<file path="src/rtl/nibble_rev_tx_if.sv">
// Word handshake plus nibble strobe bundle for nibble_rev_tx.
// The slave side is the transmitter; the master side is whatever feeds it and watches the strobes.
interface nibble_rev_tx_if;
  logic        i_valid;
  logic        o_ready;
  logic [15:0] i_data;
  logic        o_en;
  logic [3:0]  o_a;
  logic        o_busy;
  logic        o_done;

  modport master (
    output i_valid,
    output i_data,
    input  o_ready,
    input  o_en,
    input  o_a,
    input  o_busy,
    input  o_done
  );

  modport slave (
    input  i_valid,
    input  i_data,
    output o_ready,
    output o_en,
    output o_a,
    output o_busy,
    output o_done
  );
endinterface

</file>
<file path="src/rtl/nibble_rev_tx.sv">
// Serialises an accepted 16-bit word as four bit-reversed nibble strobes,
// with an optional idle gap between strobes and a done pulse on the last one.
module nibble_rev_tx #(
  parameter int unsigned GAP       = 0,
  parameter bit          LSN_FIRST = 1'b1
) (
  input  logic             i_clk,
  input  logic             i_rst,
  nibble_rev_tx_if.slave   bus
);

  typedef enum logic [1:0] {
    IDLE = 2'd0,
    SEND = 2'd1,
    WAIT = 2'd2
  } state_t;

  localparam logic [2:0] GAP_L = 3'(GAP);

  state_t      state_q;
  logic [1:0]  idx_q;
  logic [2:0]  gap_q;
  logic [15:0] data_q;
  logic        en_q;
  logic [3:0]  a_q;
  logic        done_q;
  logic        busy_q;
  logic [1:0]  idx_d;

  // Pick nibble k in transmit order and mirror its bits.
  function automatic logic [3:0] nib_rev(input logic [15:0] w, input logic [1:0] k);
    logic [3:0] n;
    if (LSN_FIRST) begin
      n = w[{k, 2'b00} +: 4];
    end else begin
      n = w[(4'd12 - {k, 2'b00}) +: 4];
    end
    return {n[0], n[1], n[2], n[3]};
  endfunction

  assign idx_d = idx_q + 2'd1;

  // Sequencer: state, index, gap count, captured word and all strobe outputs.
  always_ff @(posedge i_clk) begin
    if (i_rst) begin
      state_q <= IDLE;
      idx_q   <= 2'd0;
      gap_q   <= 3'd0;
      data_q  <= 16'd0;
      en_q    <= 1'b0;
      a_q     <= 4'd0;
      done_q  <= 1'b0;
      busy_q  <= 1'b0;
    end else begin
      case (state_q)
        IDLE: begin
          en_q   <= 1'b0;
          done_q <= 1'b0;
          busy_q <= 1'b0;
          if (bus.i_valid) begin
            data_q  <= bus.i_data;
            idx_q   <= 2'd0;
            state_q <= SEND;
            en_q    <= 1'b1;
            a_q     <= nib_rev(bus.i_data, 2'd0);
            busy_q  <= 1'b1;
          end else begin
            state_q <= IDLE;
          end
        end
        SEND: begin
          if (idx_q == 2'd3) begin
            state_q <= IDLE;
            en_q    <= 1'b0;
            done_q  <= 1'b0;
            busy_q  <= 1'b0;
          end else if (GAP_L == 3'd0) begin
            state_q <= SEND;
            idx_q   <= idx_d;
            en_q    <= 1'b1;
            a_q     <= nib_rev(data_q, idx_d);
            done_q  <= (idx_d == 2'd3);
          end else begin
            // Counter preloaded with GAP-1 so WAIT spans exactly GAP cycles.
            state_q <= WAIT;
            gap_q   <= GAP_L - 3'd1;
            en_q    <= 1'b0;
            done_q  <= 1'b0;
          end
        end
        WAIT: begin
          if (gap_q == 3'd0) begin
            state_q <= SEND;
            idx_q   <= idx_d;
            en_q    <= 1'b1;
            a_q     <= nib_rev(data_q, idx_d);
            done_q  <= (idx_d == 2'd3);
          end else begin
            gap_q   <= gap_q - 3'd1;
          end
        end
        default: begin
          state_q <= IDLE;
          idx_q   <= 2'd0;
          gap_q   <= 3'd0;
          en_q    <= 1'b0;
          done_q  <= 1'b0;
          busy_q  <= 1'b0;
        end
      endcase
    end
  end

  assign bus.o_ready = (state_q == IDLE);
  assign bus.o_en    = en_q;
  assign bus.o_a     = a_q;
  assign bus.o_done  = done_q;
  assign bus.o_busy  = busy_q;

endmodule

</file>
<file path="src/flat_wrapper.sv">
// flat-port wrapper written by rule: the top's interface ports become plain ports
module nibble_rev_tx_flat 
#(
  parameter int unsigned GAP       = 0,
  parameter bit          LSN_FIRST = 1'b1
)
  (i_clk, i_rst, bus_i_valid, bus_i_data, bus_o_ready, bus_o_en, bus_o_a, bus_o_busy, bus_o_done);
  nibble_rev_tx_if bus_i ();
  input  logic i_clk;
  input  logic i_rst;
  input wire logic [$bits(bus_i.i_valid)-1:0] bus_i_valid;
  input wire logic [$bits(bus_i.i_data)-1:0] bus_i_data;
  output wire logic [$bits(bus_i.o_ready)-1:0] bus_o_ready;
  output wire logic [$bits(bus_i.o_en)-1:0] bus_o_en;
  output wire logic [$bits(bus_i.o_a)-1:0] bus_o_a;
  output wire logic [$bits(bus_i.o_busy)-1:0] bus_o_busy;
  output wire logic [$bits(bus_i.o_done)-1:0] bus_o_done;
  assign bus_i.i_valid = bus_i_valid;
  assign bus_i.i_data = bus_i_data;
  assign bus_o_ready = bus_i.o_ready;
  assign bus_o_en = bus_i.o_en;
  assign bus_o_a = bus_i.o_a;
  assign bus_o_busy = bus_i.o_busy;
  assign bus_o_done = bus_i.o_done;
  nibble_rev_tx #(.GAP(GAP), .LSN_FIRST(LSN_FIRST)) u_core (.i_clk(i_clk), .i_rst(i_rst), .bus(bus_i));
endmodule
</file>
<file path="config.mk">
export PLATFORM = asap7
export DESIGN_NAME = nibble_rev_tx_flat
export DESIGN_NICKNAME = d
export VERILOG_FILES = /design/src/rtl/nibble_rev_tx_if.sv /design/src/rtl/nibble_rev_tx.sv /design/src/flat_wrapper.sv
export SDC_FILE = /design/constraint.sdc
export NUM_CORES = 1
export LEC_CHECK = 0
export BUFFER_PORTS_ARGS = -buffer_cell BUFx2_ASAP7_75t_R
export CELL_PAD_IN_SITES_DETAIL_PLACEMENT = 1
export CELL_PAD_IN_SITES_GLOBAL_PLACEMENT = 1
export CORE_UTILIZATION = 37
export CORNER = TC
export CTS_BUF_LIST = BUFx16f_ASAP7_75t_R
export CTS_CLUSTER_DIAMETER = 30
export DETAILED_ROUTE_END_ITERATION = 8
export HOLD_SLACK_MARGIN = 6.0
export PLACE_DENSITY_LB_ADDON = 0.1
export SYNTH_ARGS = -nofsm -noshare
export SYNTH_HDL_FRONTEND = slang
export SYNTH_SLANG_ARGS = --single-unit
export TNS_END_PERCENT = 1
</file>
<file path="constraint.sdc">
# times in ps, capacitances in fF
create_clock -name i_clk -period 170 [get_ports i_clk]
set_input_delay 8.5 -clock i_clk [delete_from_list [all_inputs] [get_ports i_clk]]
set_output_delay 8.5 -clock i_clk [all_outputs]
set_load 1 [all_outputs]
</file>
Yosys cells after proc, flatten, opt, wreduce, memory -nomap -nowiden. Cells that the tools add are included.

Register bits: 30. Latch bits: 0. Memory bits (writable): 0. Bits in read-only memories: 0. Input bits: 19. Memories kept: 0.

Add/sub/neg operators: 2. Multiply operators: 0. Div/mod/pow operators: 0. Magnitude comparators: 0. Eq/ne operators: 9. Shift operators: 1. Multiplexer cells: 23. Bitwise gates (word level): 2. Reductions and logical operators: 9.

Operator list (count): 16-bit by 5-bit indexed part select with 4-bit output (1); 4-bit 2-to-1 mux (3); 2-bit case mux with 3 select lines (2); 4-bit case mux with 3 select lines (1); 1-bit 2-to-1 mux (8); 2-bit 2-to-1 mux (4); 2-bit == test (second input constant) (3); 2-bit inequality test (second input constant) (3); 1-bit case mux with 3 select lines (2); 3-bit case mux with 2 select lines (1); 2-bit AND reduction (3); 2-bit by 1-bit inequality test with 1-bit output (second input constant) (2); 4-bit AND reduction (1); 3-bit logical NOT (1); 3-bit 2-to-1 mux (1); 3-bit AND reduction (1); 3-bit nonzero test (1); 3-bit by 1-bit subtractor with 3-bit output (second input constant) (1); 2-bit by 1-bit adder with 2-bit output (second input constant) (1); 2-bit by 1-bit == test with 1-bit output (second input constant) (1); 2-bit logical NOT (1); 1-bit NOT (2); 1-bit case mux with 2 select lines (1); 2-bit OR reduction (1).

Logic depth before layout (Yosys ltp). Gate-level depths: netlist (run 1).

Word-level depth: 4. Mapped depth: 5. Mapped depth without buffers: 4.

Least setup slack after synthesis (run 1). No wires, ideal clock.

Path kind: register to register. From: register u_core.state_q[0]. To: register u_core.idx_q[1]. Setup time: 17.0 ps. Arrival: 172.7 ps. Data required time: 153.0 ps. Path slack: -19.7 ps. Cell stages (with the launch flop): 6. Buffers on the path: 2. Clock period less this slack: 189.7 ps. Cells stage by stage: DFFHQNx1 -> BUFx6f -> NAND2x2 -> BUFx4f -> AO22x1 -> AND2x2.

Word-level cells in the longest chain between the ends: 3.

RTL lines: start: declaration (RTL line nibble_rev_tx.sv:20) `state_t state_q;`; start signal: assignment (RTL line nibble_rev_tx.sv:46) `state_q <= IDLE;`; start signal: assignment (RTL line nibble_rev_tx.sv:63) `state_q <= SEND;`; start signal: assignment (RTL line nibble_rev_tx.sv:68) `state_q <= IDLE;`; 2-bit by 1-bit == test with 1-bit output, or another cell as far along (RTL line nibble_rev_tx.sv:55) `case (state_q)`; 2-bit inequality test (no line) or 2-bit by 1-bit inequality test with 1-bit output (tied branches); 3-bit AND reduction (no line); end signal: assignment (RTL line nibble_rev_tx.sv:79) `idx_q <= idx_d;`; end signal: assignment (RTL line nibble_rev_tx.sv:94) `idx_q <= idx_d;`; end: declaration (RTL line nibble_rev_tx.sv:21) `logic [1:0] idx_q;`.

Parallel ways exist; a longest one is shown, timed or not. A chain may end at the register's enable or synchronous reset.

Worst setup path after layout (run 1).
From: register u_core.idx_q[0]. To: register u_core.a_q[0], in the netlist u_core.bus.o_a[0].

Word-level cells in the longest chain between the ends: 4.

RTL lines: 2-bit by 1-bit adder with 2-bit output (RTL line nibble_rev_tx.sv:41) `assign idx_d = idx_q + 2'd1;`; 16-bit by 5-bit indexed part select with 4-bit output (RTL line nibble_rev_tx.sv:34) `n = w[{k, 2'b00} +: 4];`; 4-bit 2-to-1 mux (on tied branches) (RTL line nibble_rev_tx.sv:92, nibble_rev_tx.sv:72); 4-bit case mux with 3 select lines (RTL line nibble_rev_tx.sv:55); end signal: assignment (RTL line nibble_rev_tx.sv:65) `a_q <= nib_rev(bus.i_data, 2'd0);`; end signal: assignment (RTL line nibble_rev_tx.sv:81) `a_q <= nib_rev(data_q, idx_d);`; end signal: assignment (RTL line nibble_rev_tx.sv:96) `a_q <= nib_rev(data_q, idx_d);`; end: declaration (RTL line nibble_rev_tx.sv:25) `logic [3:0] a_q;`.

Parallel ways exist; a longest one is shown, timed or not. The select of a mux whose other input is x is not followed.

==> summary.md, run 1 <==
| Metric | Value |
|---|---|
| Crit end category | register |
| Final TNS setup | -122 ps |
| Clock sinks | 21 |
| Initial Utilization | 39.1% |
| Antenna-violating nets left | 0 |
| Share of cells above drive strength 1 | 54.5% |
| Max_cap viols | 0 |
| Outcome | finished with violations |
| Peak supply drop | 6.70 mV |
| Total GRT Usage | 5.72% |
| Commonest non-fill, non-tap cell in the layout | BUFx2 |
| Clock Latency Late Sink | 37 ps |
| Yosys top cell by area | DFFHQNx1 |
| Critical Path Source | u_core.idx_q[0] |
| Synth top area share | 42.9% |
| Total Power | 430 uW |
| Critical path peak fanout | 5 |
| Final-report setup violation count | 17 |
| Placed cells | 178 |
| First-pass GRT wire length | 489 um |
| Worst setup SP type | register |
| Violated checks | negative setup slack |
| DRT Pass-1 Iters | 2 |
| Average size of a mapped cell | 0.137 um^2 |
| Reg-to-reg startpoint | u_core.idx_q[0] |
| Most frequent cells in the layout | 42 x BUFx2, 21 x DFFHQNx1, 15 x OA211x2 |
| Layout overhead on the synthesized area | 41.7% |
| Postcts setup bufs | 0 |
| Wire per inst | 1.44 um |
| Slew Viols, Final | 0 |
| Die width | 8.21 um |
| # rows | 22 |
| Leakage | 17.6 nW |
| Worst Reg-to-Reg Cells | 5 |
| Setup Skew | 2.13 ps |
| Vias | 1079 |
| Register bit total from synthesis | 21 |
| RR Endpoint | u_core.bus.o_a[0] |
| H-tree Lvls | 1 |
| Final period utilization | 109% |
| Die Y | 8.21 um |
| Period minus WS final | 186 ps |
| WHS | 8.83 ps |
| Actual slew at the worst max-slew pin | 50.7 ps |
| Post-route cell area | 20.3 um^2 |
| Synth Instances | 104 |
| Number of port buffers | 26 |
| Main area contributors after synthesis | DFFHQNx1 43%, OA211x2 12%, NAND2x1 6.7%, AO21x1 4.3%, OAI21x1 4.1% |
| Final Hold Viols | 0 |
| CTS clk-pin slew, worst paths | 11 ps |
| Remaining DRCs | 0 |
| Largest net degree at the start of global routing | 18 |
| Die Area | 67.5 um^2 |
| Distinct cell type count of the synthesized netlist | 24 |
| Via density per instance | 5.45 |
| Highest clock rate | 5390 MHz |
| Critical Path AT | 210 ps |
| Number of global-route vias before repair | 1104 |
| CTS tree | built |
| Max_slew headroom | 84.1% |
| Sequential area share after synthesis | 42.9% |
| Total grt overflow | 0 |
| Synthesis Warnings | 1 |
| I/O Pins | 27 |
| Ant. Diodes | 0 |
| Area of the mapped netlist | 14.3 um^2 |
| Clock root buffer | BUFx16f |
| Origin of the worst min-delay path | i_rst |
| Placer Congestion | 0.478 |
| Final nets | 174 |
| Core ar. | 36.6 um^2 |
| TritonCTS Buffers | 3 |
| Pwr/cell area | 21200 nW/um^2 |
| Placed Area | 17.9 um^2 |
| Final non-filler cell total | 198 |
| Final core occ | 55.4% |
| Post-Place Worst Slack | -21.5 ps |
| Crit Path Class | reg -> reg |
| HPWL reported at the end of detailed placement | 209 um |
| RSZ-0062 raised after global routing | true |
| Final wirelength | 286 um |
| Post-synth net total | 123 |
| CTS Buffer Depth | 2 |
| CP endpoint | u_core.bus.o_a[0] |
| Worst min path class | in -> reg |
| Req. time, crit path | 195 ps |
| DRT iter0 DRCs | 27 |
| Setup WS post-layout | -15.6 ps |
| FF-to-FF setup slack | -16 ps |
-- layout make-up --
class / instances / area, um^2
sequential: 21 / 6.12
timing repair buffer: 53 / 4.37
inverter: 12 / 0.583
fill: 273 / 16.3
tap: 44 / 1.28
multi-input combinational: 64 / 6.87
clock inverter: 1 / 0.0583
clock buffer: 3 / 0.962
-- kinds of logic after synthesis --
| kind of cell | synth area share [%] |
|---|---|
| buffers and inverters | 9.49 |
| AND/OR/NAND/NOR | 19.2 |
| AO/OA/AOI/OAI | 28.5 |
| flip-flops | 42.9 |
-- critical path: stages, from the launching register on --
cell and delay [ps]:
DFFHQNx1 60, BUFx3 30, AND2x2 21, AO21x1 23, AOI22x1 15, OA21x2 23
-- worst min-delay path by stage --
stage / slack [ps] / end / cells after the start
2_1_floorplan: 3 / u_core.bus.o_busy / 1
3_3_place_gp: 29 / u_core.bus.o_busy / 2
3_5_place_dp: 30 / u_core.bus.o_busy / 2
4_1_cts: 8 / u_core.state_q[0] / 3
5_1_grt: 10 / u_core.idx_q[0] / 3
6_report: 9 / u_core.state_q[0] / 3
-- per-layer routing --
metal / GRT usage [%] / wire length (um) / up-vias
M7: 0 / 0 / -
M6: 0 / 0 / 0
M5: 2.90 / 16 / 0
M4: 2.58 / 21 / 15
M3: 11.1 / 129 / 43
M2: 11.6 / 118 / 564
M1: - / - / 457
-- synthesized netlist by cell type (all sizes together) --
cell and instances:
AND2 6, AND3 2, AO21 7, AO22 1, AOI21 1, AOI211 3
AOI22 1, BUF 7, DFFHQN 21, INV 12, NAND2 12, NOR2 2
OA21 2, OA211 15, OAI21 5, OR2 1, OR3 4, OR4 2
-- timing repair --
action | in CTS | in global routing
setup endpoints to repair | 17 | 20
endpoints found under the hold margin | 17 | 0
pin swaps | 5 | 1
hold buffers | 16 | 0
resized for setup | 6 | 0
-- registers in the layout, indices dropped and copies added (netlist names) --
register and cells:
u_core.data_q 12, u_core.bus.o_a 4, u_core.idx_q 2, u_core.bus.o_busy 1, u_core.bus.o_done 1, u_core.state_q 1
-- where the power goes --
part,leakage [nW],internal (mW),total [mW],switching [mW]
Clock,1.59,0.124,0.180,0.0567
Combinational,11.2,0.0473,0.0800,0.0327
Sequential,4.75,0.161,0.169,0.00802
Total,17.6,0.332,0.430,0.0974
No activity file was read; power rests on OpenSTA's default activity.
==> inputs of run 2 (changes only) <==
Settings changed: REMOVE_ABC_BUFFERS set to 1.
==> run 2 against run 1 <==
Against the previous run:
- the run still ends with negative setup slack unresolved
- largest power group unchanged
- largest cell class unchanged
- cell count increased by 1.0%
- critical path type unchanged
- clock power is essentially flat
- total power rose by 0.45%
==> summary.md, run 2 (synthesized netlist as in run 1, its figures left out) <==
| Metric | Value |
|---|---|
| Outcome | finished with violations |
| Violated checks | negative setup slack |
| Final non-filler cell total | 200 |
| CTS clk-pin slew, worst paths | 10 ps |
| Actual slew at the worst max-slew pin | 53.0 ps |
| Core ar. | 36.6 um^2 |
| Die width | 8.21 um |
| Routed wl M4 | 13 um |
| Layout overhead on the synthesized area | 44.0% |
| WL M2 | 123 um |
| Wire per inst | 1.39 um |
| Clock sinks | 21 |
| Total GRT Usage | 5.58% |
| Final Hold Viols | 0 |
| Number of port buffers | 26 |
| Critical Path AT | 214 ps |
| Share of cells above drive strength 1 | 55.8% |
| Combinational group share of total power | 19.1% |
| DRT iter0 DRCs | 23 |
| Commonest non-fill, non-tap cell in the layout | BUFx2 |
| Top Metal Used | M5 |
| Antenna-violating nets left | 0 |
| Worst Reg-to-Reg Cells | 5 |
| Most frequent cells in the layout | 41 x BUFx2, 21 x DFFHQNx1, 15 x OA211x2 |
| First-pass GRT wire length | 479 um |
| Biggest cell delay along the critical path | 64 ps |
| Sw Share | 22.6% |
| Final wirelength | 278 um |
| CTS tree | built |
| Vias | 1056 |
| FF-to-FF setup slack | -22 ps |
| Final-report setup violation count | 18 |
| Setup WS post-layout | -21.8 ps |
| TritonCTS Buffers | 3 |
| CTS Buffer Depth | 2 |
| Placer Congestion | 0.485 |
| Die Area | 67.5 um^2 |
| Post-Place Worst Slack | -26.0 ps |
| Crit end category | register |
| Largest net degree at the start of global routing | 18 |
| Die Y | 8.21 um |
| Ant. Diodes | 0 |
| H-tree Lvls | 1 |
| Max_slew headroom | 83.4% |
| Worst setup SP type | register |
| Slowest cell on the critical path | DFFHQNx1 |
| Internal | 334 uW |
| # rows | 22 |
| Final period utilization | 113% |
| Final nets | 176 |
| Origin of the worst min-delay path | bus_i_valid |
| Total grt overflow | 0 |
| Clock Latency Late Sink | 37 ps |
| WHS Endpoint | u_core.idx_q[0] |
| Critical path peak fanout | 4 |
| Total Power | 432 uW |
| Max reg flops | 12 |
| Setup Skew | 1.70 ps |
| Pwr/cell area | 21000 nW/um^2 |
| Initial Utilization | 39.1% |
| Req. time, crit path | 192 ps |
| Worst path bufs/invs | 1 |
| Crit Path Class | reg -> reg |
| WL M3 | 128 um |
| DRT Pass-1 Iters | 2 |
| Switch Pwr | 97.4 uW |
| I/O Pins | 27 |
| HPWL reported at the end of detailed placement | 211 um |
| CP cell instances | BUFx3 -> AND2x4 -> AO21x1 -> OA211x2 -> AOI211x1 |
| Fill cells | 273 |
| Highest clock rate | 5210 MHz |
| Top reg by flops | u_core.data_q |
| Clock network fraction of design power | 41.6% |
| Period minus WS final | 192 ps |
| Remaining DRCs | 0 |
| Crit-path leading delay family | compound AO/OA/AOI/OAI gates |
| Worst min path class | in -> reg |
| Flop pwr share | 39.3% |
| Placed cells | 180 |
| Final core occ | 56.3% |
| RR Endpoint | u_core.bus.o_a[1] |
| Slew Viols, Final | 0 |
| Clock root buffer | BUFx16f |
| Hold Crit Depth | 3 |
| Leakage | 18.0 nW |
| Max_cap viols | 0 |
| RSZ-0062 raised after global routing | true |
| Via density per instance | 5.28 |
| Reg-to-reg startpoint | u_core.idx_q[0] |
| Number of global-route vias before repair | 1100 |
| Peak supply drop | 6.75 mV |
[run 2: cell types whose count changed in the layout (fill, tap and decap cells not counted), sizes merged]
cell and delta:
BUF +2
[run 2: worst max-delay path by stage]
stage,cells after the start,to,start
6_report,5,u_core.bus.o_a[1],u_core.idx_q[0]
5_1_grt,5,u_core.bus.o_a[1],u_core.idx_q[0]
4_1_cts,5,u_core.bus.o_a[1],u_core.idx_q[0]
3_5_place_dp,5,u_core.bus.o_a[2],u_core.idx_q[0]
3_3_place_gp,5,u_core.bus.o_a[2],u_core.idx_q[0]
2_1_floorplan,4,u_core.bus.o_a[0],u_core.state_q[0]
[run 2: worst min-delay path: stages]
cell	delay, ps
BUFx2	22
OAI21x1	10
AND3x1	15
[run 2: power groups by stage]
stage / combinational [mW] / sequential [mW] / clock, mW
detailed placement: 0.0739 / 0.173 / 0
CTS: 0.0824 / 0.170 / 0.181
global placement: 0.0731 / 0.173 / 0
finish: 0.0826 / 0.169 / 0.180
floorplan: 0.0427 / 0.174 / 0
global route: 0.0867 / 0.170 / 0.186
[run 2: final cells by class]
| cell class | instances | area (um^2) | area share (%) |
|---|---|---|---|
| clock buffer | 3 | 0.962 | 4.68 |
| clock inverter | 1 | 0.0583 | 0.283 |
| inverter | 12 | 0.598 | 2.91 |
| multi-input combinational | 64 | 6.93 | 33.7 |
| sequential | 21 | 6.12 | 29.8 |
| tap | 44 | 1.28 | 6.24 |
| timing repair buffer | 55 | 4.62 | 22.5 |
[run 2: timing repair]
item                       4_1_cts  5_1_grt
hold buffers                    16        0
pin swaps                        6        2
setup endpoints to repair       19       22
gates resized for setup          5        3
gates cloned                     0        0
setup buffers                    0        0
hold endpoints to repair        17        0
[run 2: per-layer routing]
| metal | global-route usage (%) | up-vias |
|---|---|---|
| M7 | 0 | - |
| M6 | 0 | 0 |
| M5 | 2.38 | 0 |
| M4 | 2.40 | 17 |
| M3 | 10.6 | 32 |
| M2 | 12.1 | 546 |
| M1 | - | 461 |
[run 2: metrics by stage]
stage,hold slack (ps),setup TNS [ps],area (um^2)
2_1_floorplan,3.21,-1071,13.5
3_3_place_gp,28.5,-134,18.1
3_5_place_dp,28.5,-168,18.1
4_1_cts,7.31,-165,20.5
5_1_grt,9.40,-257,20.6
6_report,8.28,-182,20.6
==> inputs of run 3 (changes only) <==
Settings changed: HOLD_SLACK_MARGIN 6.0 to 15.0.
==> run 3 against run 2 <==
Against the previous run:
- the flow still finishes with violations (negative setup slack)
- sequential power about the same
- critical path depth unchanged
- fmax about the same
- global-route usage increased by 0.087 points
- die area unchanged
- setup slack about the same
- utilization increased by 0.80 points
- critical endpoint unchanged
- highest routed layer unchanged
==> summary.md, run 3 (synthesized netlist as in run 1, its figures left out) <==
| Metric | Value |
|---|---|
| Clock root buffer | BUFx16f |
| Req. time, crit path | 192 ps |
| Setup WS post-layout | -21.8 ps |
| Worst Reg-to-Reg Cells | 5 |
| Max reg flops | 12 |
| CTS Buffer Depth | 2 |
| Setup Skew | 1.70 ps |
| Worst min path class | in -> reg |
| Antenna-violating nets left | 0 |
| Violated checks | negative setup slack |
| H-tree Lvls | 1 |
| Clock network fraction of design power | 41.5% |
| Postcts setup bufs | 0 |
| Clock Latency Late Sink | 37 ps |
| Final nets | 180 |
| HPWL reported at the end of detailed placement | 211 um |
| Die Y | 8.21 um |
| Switch Pwr | 97.8 uW |
| Layout overhead on the synthesized area | 46.0% |
| Max_slew headroom | 83.4% |
| Combinational group share of total power | 19.4% |
| Clock sinks | 21 |
| Final-report setup violation count | 18 |
| Commonest non-fill, non-tap cell in the layout | BUFx2 |
| Largest net degree at the start of global routing | 18 |
| WHS | 17.2 ps |
| Flop pwr share | 39.1% |
| Highest clock rate | 5210 MHz |
| Initial Utilization | 39.1% |
| Total grt overflow | 0 |
| Final wirelength | 281 um |
| Crit end category | register |
| Remaining DRCs | 0 |
| Pwr/cell area | 20800 nW/um^2 |
| Die Area | 67.5 um^2 |
| Die width | 8.21 um |
| Crit Path Class | reg -> reg |
| Worst setup SP type | register |
| CTS clk-pin slew, worst paths | 10 ps |
| Most frequent cells in the layout | 45 x BUFx2, 21 x DFFHQNx1, 15 x OA211x2 |
| Wire per inst | 1.38 um |
| DRT iter0 DRCs | 14 |
| I/O Pins | 27 |
| # rows | 22 |
| Peak supply drop | 6.75 mV |
| Leakage | 18.3 nW |
| Final Hold Viols | 0 |
| Max_cap viols | 0 |
| Final period utilization | 113% |
| Critical Path AT | 214 ps |
| Fill cells | 278 |
| Share of cells above drive strength 1 | 56.9% |
| Hold Crit Depth | 4 |
| Number of global-route vias before repair | 1122 |
| Total Power | 433 uW |
| Via density per instance | 5.26 |
| Core ar. | 36.6 um^2 |
| DRT Pass-1 Iters | 2 |
| Period minus WS final | 192 ps |
| TritonCTS Buffers | 3 |
| Top reg by flops | u_core.data_q |
| Vias | 1073 |
| Total GRT Usage | 5.66% |
| Internal | 335 uW |
| RSZ-0062 raised after global routing | true |
| Critical path peak fanout | 4 |
| Number of port buffers | 26 |
| Placer Congestion | 0.485 |
| Slew Viols, Final | 0 |
| CTS tree | built |
| Sw Share | 22.6% |
| Outcome | finished with violations |
| Final core occ | 57.1% |
| First-pass GRT wire length | 486 um |
| Ant. Diodes | 0 |
| Actual slew at the worst max-slew pin | 53.2 ps |
[run 3: final timing paths]
| path | startpoint | end | slack (ps) |
|---|---|---|---|
| worst max register to register | u_core.idx_q[0] | u_core.bus.o_a[1] | -22 |
| worst min register to register | u_core.bus.o_a[2] | u_core.bus.o_a[2] | 58 |
| worst min-delay path | i_rst | u_core.bus.o_done | 17 |
| worst max-delay path | u_core.idx_q[0] | u_core.bus.o_a[1] | -22 |
[run 3: repair_timing]
| item | CTS | global route |
|---|---|---|
| endpoints found under the hold margin | 18 | 0 |
| pin swaps | 6 | 2 |
| setup endpoints to repair | 19 | 22 |
| hold buffers | 20 | 0 |
| gates resized for setup | 5 | 3 |
| gates cloned | 0 | 0 |
[run 3: cell type report]
type / instances / area [um^2] / share of cell area, %
repair buffers: 59 / 4.91 / 23.5
flip-flops and latches: 21 / 6.12 / 29.4
well taps: 44 / 1.28 / 6.15
multi-input cells: 64 / 6.93 / 33.2
inverters: 12 / 0.598 / 2.87
clock inverters: 1 / 0.0583 / 0.280
clock buffers: 3 / 0.962 / 4.61
[run 3: per-stage QoR]
stage / TNS [ps] / cell area, um^2 / setup slack [ps] / std cells
finish: -181 / 20.9 / -21.8 / 204
global route: -257 / 20.9 / -26.5 / 204
CTS: -165 / 20.7 / -22.9 / 204
detailed placement: -168 / 18.1 / -26.0 / 180
global placement: -134 / 18.1 / -22.5 / 180
floorplan: -1071 / 13.5 / -95.3 / 97
[run 3: routing by layer]
metal  vias up  GRT usage [%]  routed length (um)
M7           -              0                   0
M6           0              0                   0
M5           0           2.51                  13
M4          17           2.33                  13
M3          30           10.7                 129
M2         557           12.4                 125
M1         469              -                   -
[run 3: power by group through the flow]
stage	logic [mW]	clock network, mW	registers [mW]
after floorplan	0.0427	0	0.174
after global placement	0.0731	0	0.173
after detailed placement	0.0739	0	0.173
after CTS	0.0839	0.181	0.170
after global routing	0.0884	0.186	0.170
final	0.0841	0.180	0.169
[run 3: critical path, stage by stage, from the launching register on]
cell and delay, ps:
DFFHQNx1 64, BUFx3 29, AND2x4 18, AO21x1 21, OA211x2 32, AOI211x1 14
